This design was run with a modified .lib file in place of the original IHP SG13G2 PDK's. Gate delays, capacitances and power were changed (see the excerpt below), so these are not the results of the original IHP SG13G2. The PDK's .lef, .gds and wire RC files are unchanged.

### config.mk
export PLATFORM = ihp-sg13g2
export DESIGN_NAME = rr_arbiter_n
export DESIGN_NICKNAME = d
export VERILOG_FILES = /design/src/rtl/arb_pkg.sv /design/src/rtl/arb_rr_pick.sv /design/src/rtl/rr_arbiter_n.sv
export SDC_FILE = /design/constraint.sdc
export NUM_CORES = 1
export LEC_CHECK = 0
export ABC_AREA = 1
export BUFFER_PORTS_ARGS = -buffer_cell sg13g2_buf_2
export CAP_MARGIN = 5
export CELL_PAD_IN_SITES_DETAIL_PLACEMENT = 0
export CELL_PAD_IN_SITES_GLOBAL_PLACEMENT = 1
export CORE_UTILIZATION = 48
export CTS_BUF_LIST = sg13g2_buf_8 sg13g2_buf_16
export CTS_CLUSTER_SIZE = 5
export DETAILED_ROUTE_END_ITERATION = 16
export LIB_FILES = /design/modified/sg13g2_stdcell_typ_1p20V_25C.lib
export PLACE_DENSITY = 0.86
export SYNTH_ARGS = -nofsm -noshare
export SYNTH_HDL_FRONTEND = slang
export SYNTH_HIERARCHICAL = 1
export SYNTH_SLANG_ARGS = --single-unit
### constraint.sdc
create_clock -name clk -period 2.95 [get_ports clk]
set_input_delay 0.7375 -clock clk [delete_from_list [all_inputs] [get_ports clk]]
set_output_delay 0.7375 -clock clk [all_outputs]
set_load 0.01 [all_outputs]
### src/rtl/arb_pkg.sv
// Shared constants for the arbiter family: mode encodings and legal parameter ranges.
package arb_pkg;

  localparam int unsigned ARB_MODE_RR    = 0;
  localparam int unsigned ARB_MODE_FIXED = 1;

  localparam int unsigned ARB_N_REQ_MIN    = 2;
  localparam int unsigned ARB_N_REQ_MAX    = 16;
  localparam int unsigned ARB_MAX_HOLD_MIN = 1;
  localparam int unsigned ARB_MAX_HOLD_MAX = 255;

endpackage

### src/rtl/arb_rr_pick.sv
// Combinational rotating scan: first set req bit at or after start, wrapping at N_REQ.
module arb_rr_pick #(
  parameter int unsigned N_REQ = 4,
  localparam int unsigned IDX_W = $clog2(N_REQ)
) (
  input  logic [N_REQ-1:0] req,
  input  logic [IDX_W-1:0] start,
  output logic [N_REQ-1:0] onehot_c,
  output logic [IDX_W-1:0] idx_c
);

  logic             found;
  logic [IDX_W-1:0] cand;

  always_comb begin
    onehot_c = '0;
    idx_c    = '0;
    found    = 1'b0;
    cand     = '0;
    for (int unsigned i = 0; i < N_REQ; i++) begin
      cand = IDX_W'((32'(start) + i) % N_REQ);
      if (!found && req[cand]) begin
        found          = 1'b1;
        onehot_c[cand] = 1'b1;
        idx_c          = cand;
      end
    end
  end

endmodule

### src/rtl/rr_arbiter_n.sv
// N-way arbiter with registered one-hot grant, bounded hold under contention,
// and selectable round-robin or fixed-priority winner selection.
module rr_arbiter_n
  import arb_pkg::*;
#(
  parameter int unsigned N_REQ      = 4,
  parameter int unsigned MAX_HOLD   = 4,
  parameter int unsigned FIXED_PRIO = ARB_MODE_RR
) (
  input  logic                       clk,
  input  logic                       reset_n,
  input  logic [N_REQ-1:0]           req,
  output logic [N_REQ-1:0]           grant,
  output logic                       grant_valid,
  output logic [$clog2(N_REQ)-1:0]   grant_id
);

  localparam int unsigned IDX_W  = $clog2(N_REQ);
  localparam int unsigned HOLD_W = $clog2(MAX_HOLD) + 1;
  localparam logic [HOLD_W-1:0] HOLD_LIMIT = HOLD_W'(MAX_HOLD - 1);
  localparam logic [HOLD_W-1:0] HOLD_SAT   = '1;
  localparam logic [IDX_W-1:0]  LAST_IDX   = IDX_W'(N_REQ - 1);

  if (N_REQ < ARB_N_REQ_MIN || N_REQ > ARB_N_REQ_MAX) begin : g_bad_n_req
    $error("rr_arbiter_n: N_REQ=%0d outside legal range", N_REQ);
  end
  if (MAX_HOLD < ARB_MAX_HOLD_MIN || MAX_HOLD > ARB_MAX_HOLD_MAX) begin : g_bad_max_hold
    $error("rr_arbiter_n: MAX_HOLD=%0d outside legal range", MAX_HOLD);
  end
  if (FIXED_PRIO != ARB_MODE_RR && FIXED_PRIO != ARB_MODE_FIXED) begin : g_bad_mode
    $error("rr_arbiter_n: FIXED_PRIO=%0d is not a known mode", FIXED_PRIO);
  end

  logic [IDX_W-1:0]  last_q, last_d;
  logic [HOLD_W-1:0] hold_q, hold_d;
  logic [N_REQ-1:0]  grant_d;
  logic              valid_d;
  logic [IDX_W-1:0]  id_d;

  logic [IDX_W-1:0]  start_c;
  logic [N_REQ-1:0]  pick_onehot_c;
  logic [IDX_W-1:0]  pick_idx_c;
  logic              others_c;
  logic              keep_c;

  // Fixed priority always scans from 0; round-robin starts just past the last winner.
  assign start_c = (FIXED_PRIO == ARB_MODE_FIXED) ? '0 :
                   (last_q == LAST_IDX)           ? '0 : last_q + IDX_W'(1);

  arb_rr_pick #(.N_REQ(N_REQ)) u_pick (
    .req      (req),
    .start    (start_c),
    .onehot_c (pick_onehot_c),
    .idx_c    (pick_idx_c)
  );

  assign others_c = |(req & ~grant);
  assign keep_c   = grant_valid && req[grant_id] && ((hold_q < HOLD_LIMIT) || !others_c);

  always_comb begin
    grant_d = grant;
    valid_d = grant_valid;
    id_d    = grant_id;
    last_d  = last_q;
    hold_d  = hold_q;
    if (keep_c) begin
      hold_d = (hold_q == HOLD_SAT) ? hold_q : hold_q + HOLD_W'(1);
    end else if (|req) begin
      grant_d = pick_onehot_c;
      valid_d = 1'b1;
      id_d    = pick_idx_c;
      last_d  = pick_idx_c;
      hold_d  = '0;
    end else begin
      grant_d = '0;
      valid_d = 1'b0;
      id_d    = '0;
      hold_d  = '0;
    end
  end

  always_ff @(posedge clk or negedge reset_n) begin
    if (!reset_n) begin
      grant       <= '0;
      grant_valid <= 1'b0;
      grant_id    <= '0;
      last_q      <= LAST_IDX;
      hold_q      <= '0;
    end else begin
      grant       <= grant_d;
      grant_valid <= valid_d;
      grant_id    <= id_d;
      last_q      <= last_d;
      hold_q      <= hold_d;
    end
  end

endmodule
### ihp-sg13g2_excerpts/config.mk
# Excerpt of ihp-sg13g2/config.mk
# A value set with ?= is a default, which the design's own settings replace.
export DONT_USE_CELLS += \
sg13g2_lgcp_1 \
sg13g2_sighold \
sg13g2_slgcp_1 \
sg13g2_dfrbp_2
export IO_PLACER_V ?= Metal2
export IO_PLACER_H ?= Metal3
export MIN_ROUTING_LAYER    ?= Metal2
export MAX_ROUTING_LAYER    ?= Metal5
### ihp-sg13g2_excerpts/tech.lef
# Excerpt of ihp-sg13g2/lef/sg13g2_tech.lef
LAYER Metal1
  TYPE ROUTING ;
  DIRECTION HORIZONTAL ;
  PITCH 0.42 ;
  WIDTH 0.16 ;
END Metal1
LAYER Metal2
  TYPE ROUTING ;
  DIRECTION VERTICAL ;
  PITCH 0.48 ;
  WIDTH 0.20 ;
END Metal2
LAYER Metal3
  TYPE ROUTING ;
  DIRECTION HORIZONTAL ;
  PITCH 0.42 ;
  WIDTH 0.20 ;
END Metal3
LAYER Metal4
  TYPE ROUTING ;
  DIRECTION VERTICAL ;
  PITCH 0.48 ;
  WIDTH 0.20 ;
END Metal4
LAYER Metal5
  TYPE ROUTING ;
  DIRECTION HORIZONTAL ;
  PITCH 0.42 ;
  WIDTH 0.20 ;
END Metal5
# Excerpt of ihp-sg13g2/lef/sg13g2_stdcell.lef
SITE CoreSite
  CLASS CORE ;
  SIZE 0.48 BY 3.78 ;
END CoreSite
### ihp-sg13g2_excerpts/setRC.tcl
# Excerpt of ihp-sg13g2/setRC.tcl
# Resistance in kohm and capacitance in pF, per um of wire. Final timing uses extracted values instead.
set_layer_rc -layer Metal2 -resistance 2.53519E-03 -capacitance 1.69121E-04
set_layer_rc -layer Metal3 -resistance 1.54329E-03 -capacitance 1.82832E-04
set_layer_rc -layer Metal4 -resistance 6.31424E-04 -capacitance 1.66454E-04
set_layer_rc -layer Metal5 -resistance 6.84051E-04 -capacitance 8.57431E-05
set_wire_rc -signal -resistance 2.07259E-03 -capacitance 1.73072E-04
set_wire_rc -clock -resistance 2.48603E-03 -capacitance 1.44812E-04
### ihp-sg13g2_excerpts/modified/cells.lib
/* modified .lib: these are not the original PDK's values */
/* An excerpt, not the whole library; the values are the modified ones that the flow read. Cells:
   for some kinds of gate, the type with the most instances after synthesis of run 1. It also covers
   part of the worst setup path after layout of run 1. Some of that path's arcs have their delay
   table, with only the index points near the path's slews and loads. Further tables are examples,
   with their first few index points only. Other cells, attributes and tables are omitted. */
/* /design/modified/sg13g2_stdcell_typ_1p20V_25C.lib (modified) */
library (sg13g2_stdcell_typ_1p20V_25C) {
  delay_model : table_lookup;
  capacitive_load_unit (1,pf);
  leakage_power_unit : "1pW";
  time_unit : "1ns";
  voltage_unit : "1V";
  nom_voltage : 1.2;
  power_lut_template (POWER_7x7ds1) {
    variable_1 : input_transition_time;
    variable_2 : total_output_net_capacitance;
  }
  lu_table_template (TIMING_DELAY_7x7ds1) {
    variable_1 : input_net_transition;
    variable_2 : total_output_net_capacitance;
  }
  power_lut_template (passive_POWER_7x1ds1) {
    variable_1 : input_transition_time;
  }
  cell (sg13g2_a21oi_1) {
    area : 9.072;
    cell_leakage_power : 82.4234;
    pin (Y) {
      direction : "output";
      function : "!((A1*A2)+B1)";
      timing () {
        related_pin : "A1";
        timing_sense : negative_unate;
        timing_type : combinational;
        cell_rise (TIMING_DELAY_7x7ds1) {
          index_1 ("0.0186, 0.0966");
          index_2 ("0.001, 0.0234, 0.039");
          values ( \
            "0.0469102, 0.178703, 0.268736", \
            "0.0726478, 0.211162, 0.301619" \
          );
        }
      }
    }
    pin (A1) {
      direction : "input";
      capacitance : 0.00204947;
    }
    pin (A2) {
      direction : "input";
      capacitance : 0.00207365;
    }
    pin (B1) {
      direction : "input";
      capacitance : 0.00195724;
    }
  }
  cell (sg13g2_buf_1) {
    area : 7.2576;
    pin (X) {
      direction : "output";
      function : "A";
      timing () {
        related_pin : "A";
        timing_sense : positive_unate;
        timing_type : combinational;
        cell_fall (TIMING_DELAY_7x7ds1) {
          index_1 ("0.0186, 0.0966");
          index_2 ("0.001, 0.0234, 0.039");
          values ( \
            "0.0532253, 0.10897, 0.144202", \
            "0.0863361, 0.143557, 0.178856" \
          );
        }
      }
    }
    pin (A) {
      direction : "input";
      capacitance : 0.00203705;
    }
  }
  cell (sg13g2_buf_8) {
    area : 23.5872;
    cell_leakage_power : 526.444;
    pin (X) {
      direction : "output";
      function : "A";
    }
    pin (A) {
      direction : "input";
      capacitance : 0.0077092;
    }
  }
  cell (sg13g2_dfrbpq_1) {
    area : 48.9888;
    cell_leakage_power : 490.095;
    pin (Q) {
      direction : "output";
      function : "IQ";
      timing () {
        related_pin : "CLK";
        timing_sense : non_unate;
        timing_type : rising_edge;
        cell_rise (TIMING_DELAY_7x7ds1) {
          index_1 ("0.0186, 0.0966");
          index_2 ("0.0234, 0.039");
          values ( \
            "0.201616, 0.241034", \
            "0.236329, 0.275852" \
          );
        }
      }
    }
    pin (CLK) {
      direction : "input";
      capacitance : 0.00227114;
      internal_power () {
        rise_power (passive_POWER_7x1ds1) {
          index_1 ("0.0186, 0.0966");
          values ( \
            "0.0160179, 0.0154577" \
          );
        }
      }
    }
    pin (D) {
      direction : "input";
      capacitance : 0.00116409;
    }
    pin (RESET_B) {
      direction : "input";
      capacitance : 0.00417106;
    }
    ff (IQ,IQN) {
      clear : "RESET_B'";
      clocked_on : "CLK";
      next_state : "D";
    }
  }
  cell (sg13g2_inv_1) {
    area : 5.4432;
    cell_leakage_power : 42.8422;
    pin (Y) {
      direction : "output";
      function : "!(A)";
      internal_power () {
        related_pin : "A";
        rise_power (POWER_7x7ds1) {
          index_1 ("0.0186, 0.0966, 0.174");
          index_2 ("0.001, 0.0234, 0.039");
          values ( \
            "0.00221682, 0.00285069, 0.00284198", \
            "0.00221616, 0.00249784, 0.00260976", \
            "0.00248404, 0.00241652, 0.00248413" \
          );
        }
      }
    }
    pin (A) {
      direction : "input";
      capacitance : 0.00215059;
    }
  }
  cell (sg13g2_inv_8) {
    area : 18.144;
    pin (Y) {
      direction : "output";
      function : "!(A)";
      timing () {
        related_pin : "A";
        timing_sense : negative_unate;
        timing_type : combinational;
        cell_fall (TIMING_DELAY_7x7ds1) {
          index_1 ("0.0966, 0.174, 0.3294");
          index_2 ("0.001, 0.1872");
          values ( \
            "0.0304631, 0.115528", \
            "0.0379453, 0.148795", \
            "0.0472571, 0.19856" \
          );
        }
      }
    }
    pin (A) {
      direction : "input";
      capacitance : 0.016838;
    }
  }
  cell (sg13g2_nand2_1) {
    area : 7.2576;
    cell_leakage_power : 82.0581;
    pin (Y) {
      direction : "output";
      function : "!(A*B)";
      internal_power () {
        related_pin : "B";
        rise_power (POWER_7x7ds1) {
          index_1 ("0.0186, 0.0966");
          index_2 ("0.001, 0.0234");
          values ( \
            "0.00329922, 0.00354876", \
            "0.0030412, 0.00331852" \
          );
        }
      }
    }
    pin (A) {
      direction : "input";
      capacitance : 0.00187585;
    }
    pin (B) {
      direction : "input";
      capacitance : 0.00193578;
    }
  }
  cell (sg13g2_nand3_1) {
    area : 9.072;
    pin (Y) {
      direction : "output";
      function : "!(A*B*C)";
      timing () {
        related_pin : "B";
        timing_sense : negative_unate;
        timing_type : combinational;
        cell_fall (TIMING_DELAY_7x7ds1) {
          index_1 ("0.0186, 0.0966");
          index_2 ("0.001, 0.0234");
          values ( \
            "0.0559805, 0.198075", \
            "0.0832659, 0.234218" \
          );
        }
      }
    }
    pin (A) {
      direction : "input";
      capacitance : 0.00187185;
    }
    pin (B) {
      direction : "input";
      capacitance : 0.00195617;
    }
    pin (C) {
      direction : "input";
      capacitance : 0.00193646;
    }
  }
  cell (sg13g2_nor2_1) {
    area : 7.2576;
    cell_leakage_power : 82.0943;
    pin (Y) {
      direction : "output";
      function : "!(A+B)";
      timing () {
        related_pin : "A";
        timing_sense : negative_unate;
        timing_type : combinational;
        cell_rise (TIMING_DELAY_7x7ds1) {
          index_1 ("0.0186, 0.0966, 0.174");
          index_2 ("0.001, 0.0234");
          values ( \
            "0.0465622, 0.191938", \
            "0.0728278, 0.226484", \
            "0.0870995, 0.256628" \
          );
        }
      }
    }
    pin (A) {
      direction : "input";
      capacitance : 0.00243254;
    }
    pin (B) {
      direction : "input";
      capacitance : 0.00233525;
    }
  }
  cell (sg13g2_or4_1) {
    area : 14.5152;
    cell_leakage_power : 130.314;
    pin (X) {
      direction : "output";
      function : "(A+B+C+D)";
      timing () {
        related_pin : "A";
        timing_sense : positive_unate;
        timing_type : combinational;
        cell_rise (TIMING_DELAY_7x7ds1) {
          index_1 ("0.0186, 0.0966");
          index_2 ("0.001, 0.0234, 0.039");
          values ( \
            "0.074305, 0.15091, 0.199514", \
            "0.121693, 0.19813, 0.24675" \
          );
        }
      }
    }
    pin (A) {
      direction : "input";
      capacitance : 0.00201852;
    }
    pin (B) {
      direction : "input";
      capacitance : 0.00194778;
    }
    pin (C) {
      direction : "input";
      capacitance : 0.00192222;
    }
    pin (D) {
      direction : "input";
      capacitance : 0.00185819;
    }
  }
  cell (sg13g2_xnor2_1) {
    area : 14.5152;
    cell_leakage_power : 116.86;
    pin (Y) {
      direction : "output";
      function : "!(A^B)";
      timing () {
        related_pin : "A";
        timing_sense : non_unate;
        timing_type : combinational;
        cell_rise (TIMING_DELAY_7x7ds1) {
          index_1 ("0.0186, 0.0966, 0.174");
          index_2 ("0.001, 0.0234");
          values ( \
            "0.0603797, 0.206921", \
            "0.090951, 0.242627", \
            "0.109942, 0.273467" \
          );
        }
      }
    }
    pin (A) {
      direction : "input";
      capacitance : 0.00444121;
    }
    pin (B) {
      direction : "input";
      capacitance : 0.00401976;
    }
  }
}
Results with the modified .lib:
# [Cells and area after synthesis of run 1, for the excerpt's cell types]
[synth_cell_usage] cell_type="nand2_1" count=47 area_um2=341.1
[synth_cell_usage] cell_type="nand3_1" count=21 area_um2=190.5
[synth_cell_usage] cell_type="inv_1" count=14 area_um2=76.2
[synth_cell_usage] cell_type="dfrbpq_1" count=12 area_um2=587.9
[synth_cell_usage] cell_type="a21oi_1" count=6 area_um2=54.4
[synth_cell_usage] cell_type="nor2_1" count=6 area_um2=43.5
[synth_cell_usage] cell_type="buf_8" count=2 area_um2=47.2
[synth_cell_usage] cell_type="inv_8" count=1 area_um2=18.1
[synth_cell_usage] cell_type="or4_1" count=1 area_um2=14.5
[synth_cell_usage] cell_type="xnor2_1" count=1 area_um2=14.5
[synth_cell_usage] cell_type="types not in the excerpt (11)" count=48 area_um2=522.5
[synth_cell_usage] cell_type="all cells" count=159 area_um2=1910.6

# [Worst setup path after layout of run 1, arc by arc]
# Loads are pin plus wire capacitance. Wire resistance can move a delay away from a plain table lookup.
[layout_launch] path_kind="flip-flop to flip-flop" launch_clk_at_ns=0.1247
[layout_path_arcs] cell_type="dfrbpq_1" arc="CLK to Q" edges="rise to rise" input_wire_delay_ns=0.0000 input_transition_ns=0.0269 load_pF=0.0301 cell_delay_ns=0.2221
[layout_path_arcs] cell_type="buf_1" arc="A to X" edges="rise to rise" input_wire_delay_ns=0.0004 input_transition_ns=0.1163 load_pF=0.0206 cell_delay_ns=0.1477
[layout_path_arcs] cell_type="buf_1" arc="A to X" edges="rise to rise" input_wire_delay_ns=0.0004 input_transition_ns=0.0932 load_pF=0.0381 cell_delay_ns=0.1904
[layout_path_arcs] cell_type="inv_8" arc="A to Y" edges="rise to fall" input_wire_delay_ns=0.0005 input_transition_ns=0.1621 load_pF=0.0085 cell_delay_ns=0.0411
[layout_path_arcs] cell_type="buf_1" arc="A to X" edges="fall to fall" input_wire_delay_ns=0.0001 input_transition_ns=0.0300 load_pF=0.0332 cell_delay_ns=0.1358
[layout_path_arcs] cell_type="nand2_2" arc="A to Y" edges="fall to rise" input_wire_delay_ns=0.0007 input_transition_ns=0.1095 load_pF=0.0078 cell_delay_ns=0.0572
[layout_path_arcs] cell_type="nand2_1" arc="A to Y" edges="rise to fall" input_wire_delay_ns=0.0001 input_transition_ns=0.0443 load_pF=0.0055 cell_delay_ns=0.0604
[layout_path_arcs] cell_type="nor2_1" arc="A to Y" edges="fall to rise" input_wire_delay_ns=0.0001 input_transition_ns=0.0481 load_pF=0.0107 cell_delay_ns=0.1208
[layout_path_arcs] cell_type="nand2_2" arc="B to Y" edges="rise to fall" input_wire_delay_ns=0.0001 input_transition_ns=0.1163 load_pF=0.0085 cell_delay_ns=0.0840
[layout_path_arcs] cell_type="nor2_2" arc="B to Y" edges="fall to rise" input_wire_delay_ns=0.0001 input_transition_ns=0.0485 load_pF=0.0198 cell_delay_ns=0.1113
[layout_path_arcs] cell_type="nand2_1" arc="A to Y" edges="rise to fall" input_wire_delay_ns=0.0001 input_transition_ns=0.1112 load_pF=0.0044 cell_delay_ns=0.0770
[layout_path_arcs] cell_type="nand3_1" arc="B to Y" edges="fall to rise" input_wire_delay_ns=0.0000 input_transition_ns=0.0550 load_pF=0.0067 cell_delay_ns=0.0633
[layout_path_arcs] cell_type="nand3_1" arc="B to Y" edges="rise to fall" input_wire_delay_ns=0.0001 input_transition_ns=0.0514 load_pF=0.0058 cell_delay_ns=0.0986
[layout_path_arcs] cell_type="nand2_2" arc="A to Y" edges="fall to rise" input_wire_delay_ns=0.0001 input_transition_ns=0.0790 load_pF=0.0038 cell_delay_ns=0.0420
[layout_capture] t_arrival_ns=1.5792 required_ns=2.9696 slack_ns=1.3904

Results with the modified .lib:
==> impl_metrics.yaml, run 1 <==
pwr:
  max-vdd-ir-drop_uv: 6159
  p_leak_nw: 84.41
  power_density_nw_per_um2: 635.4
synthesis:
  yosysMostFrequentCell: "nand2_1"
  synth_ff_type: "dfrbpq_1"
  yosysUniqueCellTypes: 21
  synth_top_area_share_pct: 30.77
  synth_seq_cells: 12
  ys_seq_area_share_pct: 30.77
  synth_area_leaders: "dfrbpq_1 (31%), nand2_1 (18%), nand2_2 (15%)"
  synth_area_um2: 1911
  yosysTopAreaCell: "dfrbpq_1"
  avgSynthCellArea_um2: 12.02
  syn_nets: 165
  netlist_instances: 159
  yosys_warnings: 4
  synth_common_cells: "nand2_1 (47), nand2_2 (26), nand3_1 (21), inv_1 (14), dfrbpq_1 (12)"
sta:
  fin_crit_sh_pct: 52.87
  grt_setup_unrepaired: "false"
  worst_slew_pin_slew_ps: 274.9
  max_slew_margin_pct: 89.04
  hold_viol_final: 0
  drv_fanout: 0
  max_freq_mhz: 641.2
  setup_viol: 0
  setup-tns-final_ps: 0
  period_needed_ps: 1560
  finalClockSkew_ps: 1.553
  slew_viol_final: 0
  hold_slack_ps: 266.1
run:
  cap_violations: 0
routing:
  vias: 1036
  wl_per_cell_um: 19.81
  routed_wl_um: 3506
  routed_via_density: 5.853
  drcViolationCount: 0
  drt_pass1_iterations: 4
  drt_iter0_drc: 77
  antenna_left: 0
global_route:
  globalRouteOverflowTotal: 0
  grt.total_usage_pct: 5.600
  grt_antenna_before_repair: 0
  grt_pass1_wl_um: 5990
  grt_pass1_vias: 1055
  grt_max_degree: 9
final_layout:
  n_antenna_cell: 0
  fin_nets: 185
  drive_above_1_share_pct: 32.77
  syn2layout_area_growth_pct: 8.452
  stdcell_count: 177
  final_area_um2: 2072
  nFillCells: 224
  fin_util_pct: 54.90
cts:
  cts_htree_levels: 1
  post_cts_resized: 0
  postCtsSetupBuffers: 0
  ctsHoldBuffers: 0
  cts_buffer_depth: 2
  path_clk_slew_ps: 30
  clk_latency_ps: 120
  cts-buffers-inserted: 3
  ctsRootBufferMaster: "buf_8"
  cts_tree: "done"
  clock-sinks: 12
placement:
  place_congestion: 0.4517
  placed_cell_area_um2: 2001
  numPortBuffers: 12
  dpl.cell_count: 174
  hpwl_um: 2758
setup_path:
  crit_type: "flip-flop to flip-flop"
  critical_path_peak_fanout: 8
  arrival_ps: 1580
  required_ps: 2970
  end_kind: "flip-flop"
  worstSetupStartpointType: "flip-flop"
floorplanning:
  die_width_um: 98.09
  coreArea_um2: 3774
  initial_core_util_pct: 50.62
  die_h_um: 98.09
  io_pins: 13
  placementRows: 16
  die-area_um2: 9622
  taps: 0
worst_hold_path:
  hold_path.class: "flip-flop to flip-flop"
status:
  status: "finished clean"
critical path, cell delays in order, from the launching register on:
cell	delay, ps
dfrbpq_1	220
buf_1	150
buf_1	190
inv_8	40
buf_1	140
nand2_2	60
nand2_1	60
nor2_1	120
nand2_2	80
nor2_2	110
nand2_1	80
nand3_1	60
nand3_1	100
nand2_2	40
placed cells by master (no fill, tap or decap), types with 3 or more instances in the layout:
master,count
a21oi_1,6
a21oi_2,3
buf_1,6
buf_2,12
buf_8,3
dfrbpq_1,12
inv_1,14
inv_2,5
nand2_1,47
nand2_2,26
nand3_1,21
nor2_1,6
nor2_2,5
metal layers:
layer   wire (um)  global-route usage [%]  vias up
Metal5          0                       0        -
Metal4         62                       0        0
Metal3       1554                   8.665       29
Metal2       1889                   14.48      465
Metal1          -                       -      542
final timing paths:
check                                 startpoint                       to  slack, ps  depth (start not counted)
min in group asynchronous                reset_n  grant_id[1]$_DFFE_PN0N_        820                          1
setup / recovery           last_q[0]$_DFFE_PN1P_  grant_id[1]$_DFFE_PN0N_       1390                         13
setup reg to reg           last_q[0]$_DFFE_PN1P_  grant_id[1]$_DFFE_PN0N_       1390                         13
hold / removal             hold_q[0]$_DFFE_PN0P_    hold_q[0]$_DFFE_PN0P_        270                          1
hold reg to reg            hold_q[0]$_DFFE_PN0P_    hold_q[0]$_DFFE_PN0P_        270                          1
max in group asynchronous                reset_n     grant[1]$_DFFE_PN0N_       1880                          2
per-stage QoR:
step / setup slack, ps / power (mW)
floorplan: 1541 / 1.048
CTS: 1406 / 1.312
detailed placement: 1286 / 1.168
global route: 1198 / 1.422
finish: 1390 / 1.317
global placement: 1294 / 1.161
power by group:
group / switching [mW] / internal, mW
sequential: 0.0333 / 0.464
combinational: 0.330 / 0.348
clock: 0.0353 / 0.105
cell families after synthesis:
group | Yosys count | share of synthesized area, %
and+or+nand+nor | 111 | 51.28
buffers and inverters | 24 | 10.64
DFF | 12 | 30.77
AOI/OAI and AO/OA | 10 | 5.793
xor gates and xnor gates | 2 | 1.519
registers in the layout, summed over array words and instances, names as in the netlist:
| register | flops |
|---|---|
| hold_q | 3 |
| last_q | 2 |
| grant | 4 |
| grant_id | 2 |
| grant_valid | 1 |
area by class of cell:
cell class              instances  area, um2  area share (%)
multi-input cells             123       1119           54.03
flip-flops and latches         12      587.9           28.37
repair buffers                 18      152.4           7.356
inverters                      21      141.5           6.830
clock buffers                   3      70.76           3.415
No activity file was read; power rests on OpenSTA's default activity.
==> run 2, diff against run 1 <==
--- a/config.mk
+++ b/config.mk
@@ -5,17 +5,18 @@
 export SDC_FILE = /design/constraint.sdc
 export NUM_CORES = 1
 export LEC_CHECK = 0
-export ABC_AREA = 1
+export ABC_AREA = 0
 export BUFFER_PORTS_ARGS = -buffer_cell sg13g2_buf_2
 export CAP_MARGIN = 5
 export CELL_PAD_IN_SITES_DETAIL_PLACEMENT = 0
 export CELL_PAD_IN_SITES_GLOBAL_PLACEMENT = 1
-export CORE_UTILIZATION = 48
+export CORE_AREA = 18 18 81 84
 export CTS_BUF_LIST = sg13g2_buf_8 sg13g2_buf_16
 export CTS_CLUSTER_SIZE = 5
 export DETAILED_ROUTE_END_ITERATION = 16
+export DIE_AREA = 0 0 99 102
 export LIB_FILES = /design/modified/sg13g2_stdcell_typ_1p20V_25C.lib
-export PLACE_DENSITY = 0.86
+export PLACE_DENSITY = 0.68
 export SYNTH_ARGS = -nofsm -noshare
 export SYNTH_HDL_FRONTEND = slang
 export SYNTH_HIERARCHICAL = 1
==> constraint.sdc (replaced) <==
create_clock -name clk -period 1.39 [get_ports clk]
set_input_delay 0.3475 -clock clk [delete_from_list [all_inputs] [get_ports clk]]
set_output_delay 0.3475 -clock clk [all_outputs]
set_load 0.01 [all_outputs]
Results with the modified .lib:
==> impl_metrics.yaml, run 2 <==
status:
  status: "finished clean"
synthesis:
  avgSynthCellArea_um2: 16.09
  syn_nets: 91
  yosysMostFrequentCell: "dfrbpq_1"
  yosys_warnings: 4
  synth_area_leaders: "dfrbpq_1 (43%), mux2_1 (13%), a21oi_1 (5.3%)"
  yosysTopAreaCell: "dfrbpq_1"
  synth_ff_type: "dfrbpq_1"
  netlist_instances: 85
  yosysUniqueCellTypes: 23
  ys_seq_area_share_pct: 42.97
  synth_area_um2: 1368
  synth_common_cells: "dfrbpq_1 (12), mux2_1 (10), a21oi_1 (8), inv_1 (8), nand2b_1 (7)"
  synth_seq_cells: 12
  synth_top_area_share_pct: 42.97
sta:
  worst_slew_pin_slew_ps: 311.7
  finalClockSkew_ps: 0.3519
  max_slew_margin_pct: 87.57
  slew_viol_final: 0
  max_freq_mhz: 858.8
  grt_setup_unrepaired: "false"
  drv_fanout: 0
  hold_viol_final: 0
  setup_viol: 0
  period_needed_ps: 1164
  setup-tns-final_ps: 0
  fin_crit_sh_pct: 83.77
final_layout:
  reg.largest.list: "grant: 4 flops, hold_q: 3 flops"
  drive_above_1_share_pct: 20.59
  final_cell_mix: "dfrbpq_1 (12), buf_2 (12), mux2_1 (10)"
  top_register: "grant"
  largest_register_ffs: 4
  syn2layout_area_growth_pct: 11.80
  n_antenna_cell: 0
  fin_nets: 110
cts:
  clk_latency_ps: 120
  path_clk_slew_ps: 30
  cts_buffer_depth: 2
  cts_tree: "done"
  postCtsSetupBuffers: 0
  clock-sinks: 12
  ctsHoldBuffers: 0
  cts-buffers-inserted: 3
  ctsRootBufferMaster: "buf_8"
  cts_htree_levels: 1
  post_cts_resized: 0
worst_hold_path:
  worstHoldStart: "hold_q[0]$_DFFE_PN0P_"
  hold_path_depth: 1
  hold_path_end: "hold_q[0]$_DFFE_PN0P_"
  hold_path.class: "flip-flop to flip-flop"
setup_path:
  reg2reg_to: "grant[1]$_DFFE_PN0N_"
  r2r_start: "last_q[0]$_DFFE_PN1P_"
  worst-r2r-cell-count: 7
  r2r_slack_ps: 230
  end_kind: "flip-flop"
  required_ps: 1410
  crit_type: "flip-flop to flip-flop"
  critical_path_peak_fanout: 6
  worstSetupStartpointType: "flip-flop"
  arrival_ps: 1180
routing:
  routed_wl_um: 2325
  drcViolationCount: 0
  wl_per_cell_um: 22.79
  vias: 610
  routed_via_density: 5.980
  drt_pass1_iterations: 4
  drt_iter0_drc: 57
  antenna_left: 0
global_route:
  grt_max_degree: 9
  grt.total_usage_pct: 3.640
  globalRouteOverflowTotal: 0
  grt_pass1_vias: 679
  grt_pass1_wl_um: 4075
  grt_antenna_before_repair: 0
pwr:
  power_mw: 2.010
  max-vdd-ir-drop_uv: 5460
  p_leak_nw: 109.2
  power_density_nw_per_um2: 1314
floorplanning:
  coreArea_um2: 4010
  initial_core_util_pct: 34.12
  die-area_um2: 10100
  die_h_um: 102
  io_pins: 13
  placementRows: 17
  taps: 0
  die_width_um: 99
run:
  cap_violations: 0
placement:
  place_congestion: 0.4854
  hpwl_um: 1845
  numPortBuffers: 12
## run 2: area by class of cell
cell class / instances / area [um2]
clock buffer: 3 / 70.76
inverter: 9 / 50.80
sequential: 12 / 587.9
multi-input combinational: 62 / 682.2
fill: 271 / 2480
timing repair buffer: 16 / 137.9
## run 2: power by group
part	internal, mW	switching (mW)	total (mW)
logic	0.431	0.271	0.703
registers	0.954	0.0567	1.01
clock network	0.224	0.0719	0.296
total	1.61	0.400	2.01
## run 2: layer usage
metal	track usage (%)	wire (um)
Metal5	0	0
Metal4	0	18
Metal3	5.351	1022
Metal2	9.638	1284
## run 2: cell families (layout without fill, tap and decap cells)
kind of cell	after synthesis	count (layout)	synth area share (%)
xor gates and xnor gates	1	1	1.061
AOI/OAI and AO/OA	20	20	14.98
DFF	12	12	42.97
muxes	10	10	13.26
and+or+nand+nor	31	31	20.56
buffers and inverters	11	28	7.162
## run 2: how the worst max path moves through the flow
stage,startpoint,end,slack [ps],depth (start not counted)
finish,last_q[0]$_DFFE_PN1P_,grant[1]$_DFFE_PN0N_,230,7
global placement,req[3],grant[1]$_DFFE_PN0N_,170,6
global route,last_q[0]$_DFFE_PN1P_,grant[2]$_DFFE_PN0N_,120,7
floorplan,last_q[0]$_DFFE_PN1P_,grant_id[0]$_DFFE_PN0N_,330,8
detailed placement,req[3],grant[3]$_DFFE_PN0N_,170,6
CTS,last_q[0]$_DFFE_PN1P_,grant[1]$_DFFE_PN0N_,240,7
## run 2: through the flow
stage                     util [%]  hold WS [ps]  cell area, um2  instances  setup slack (ps)
after floorplan                  -         228.0            1368         85             329.9
after global placement       36.38         250.2            1459         99             166.5
after detailed placement     36.38         254.2            1459         99             165.2
after CTS                    38.14         260.2            1530        102             243.7
after global routing         38.14         284.5            1530        102             120.8
final                        38.14         256.7            1530        102             225.6
## run 2: worst max-delay path, cell delays in order (launching register included)
cell and delay [ps]:
dfrbpq_1 190, xor2_1 260, buf_1 170, nor2b_2 60
o21ai_1 100, a21oi_1 50, nor2b_1 90, mux2_1 130
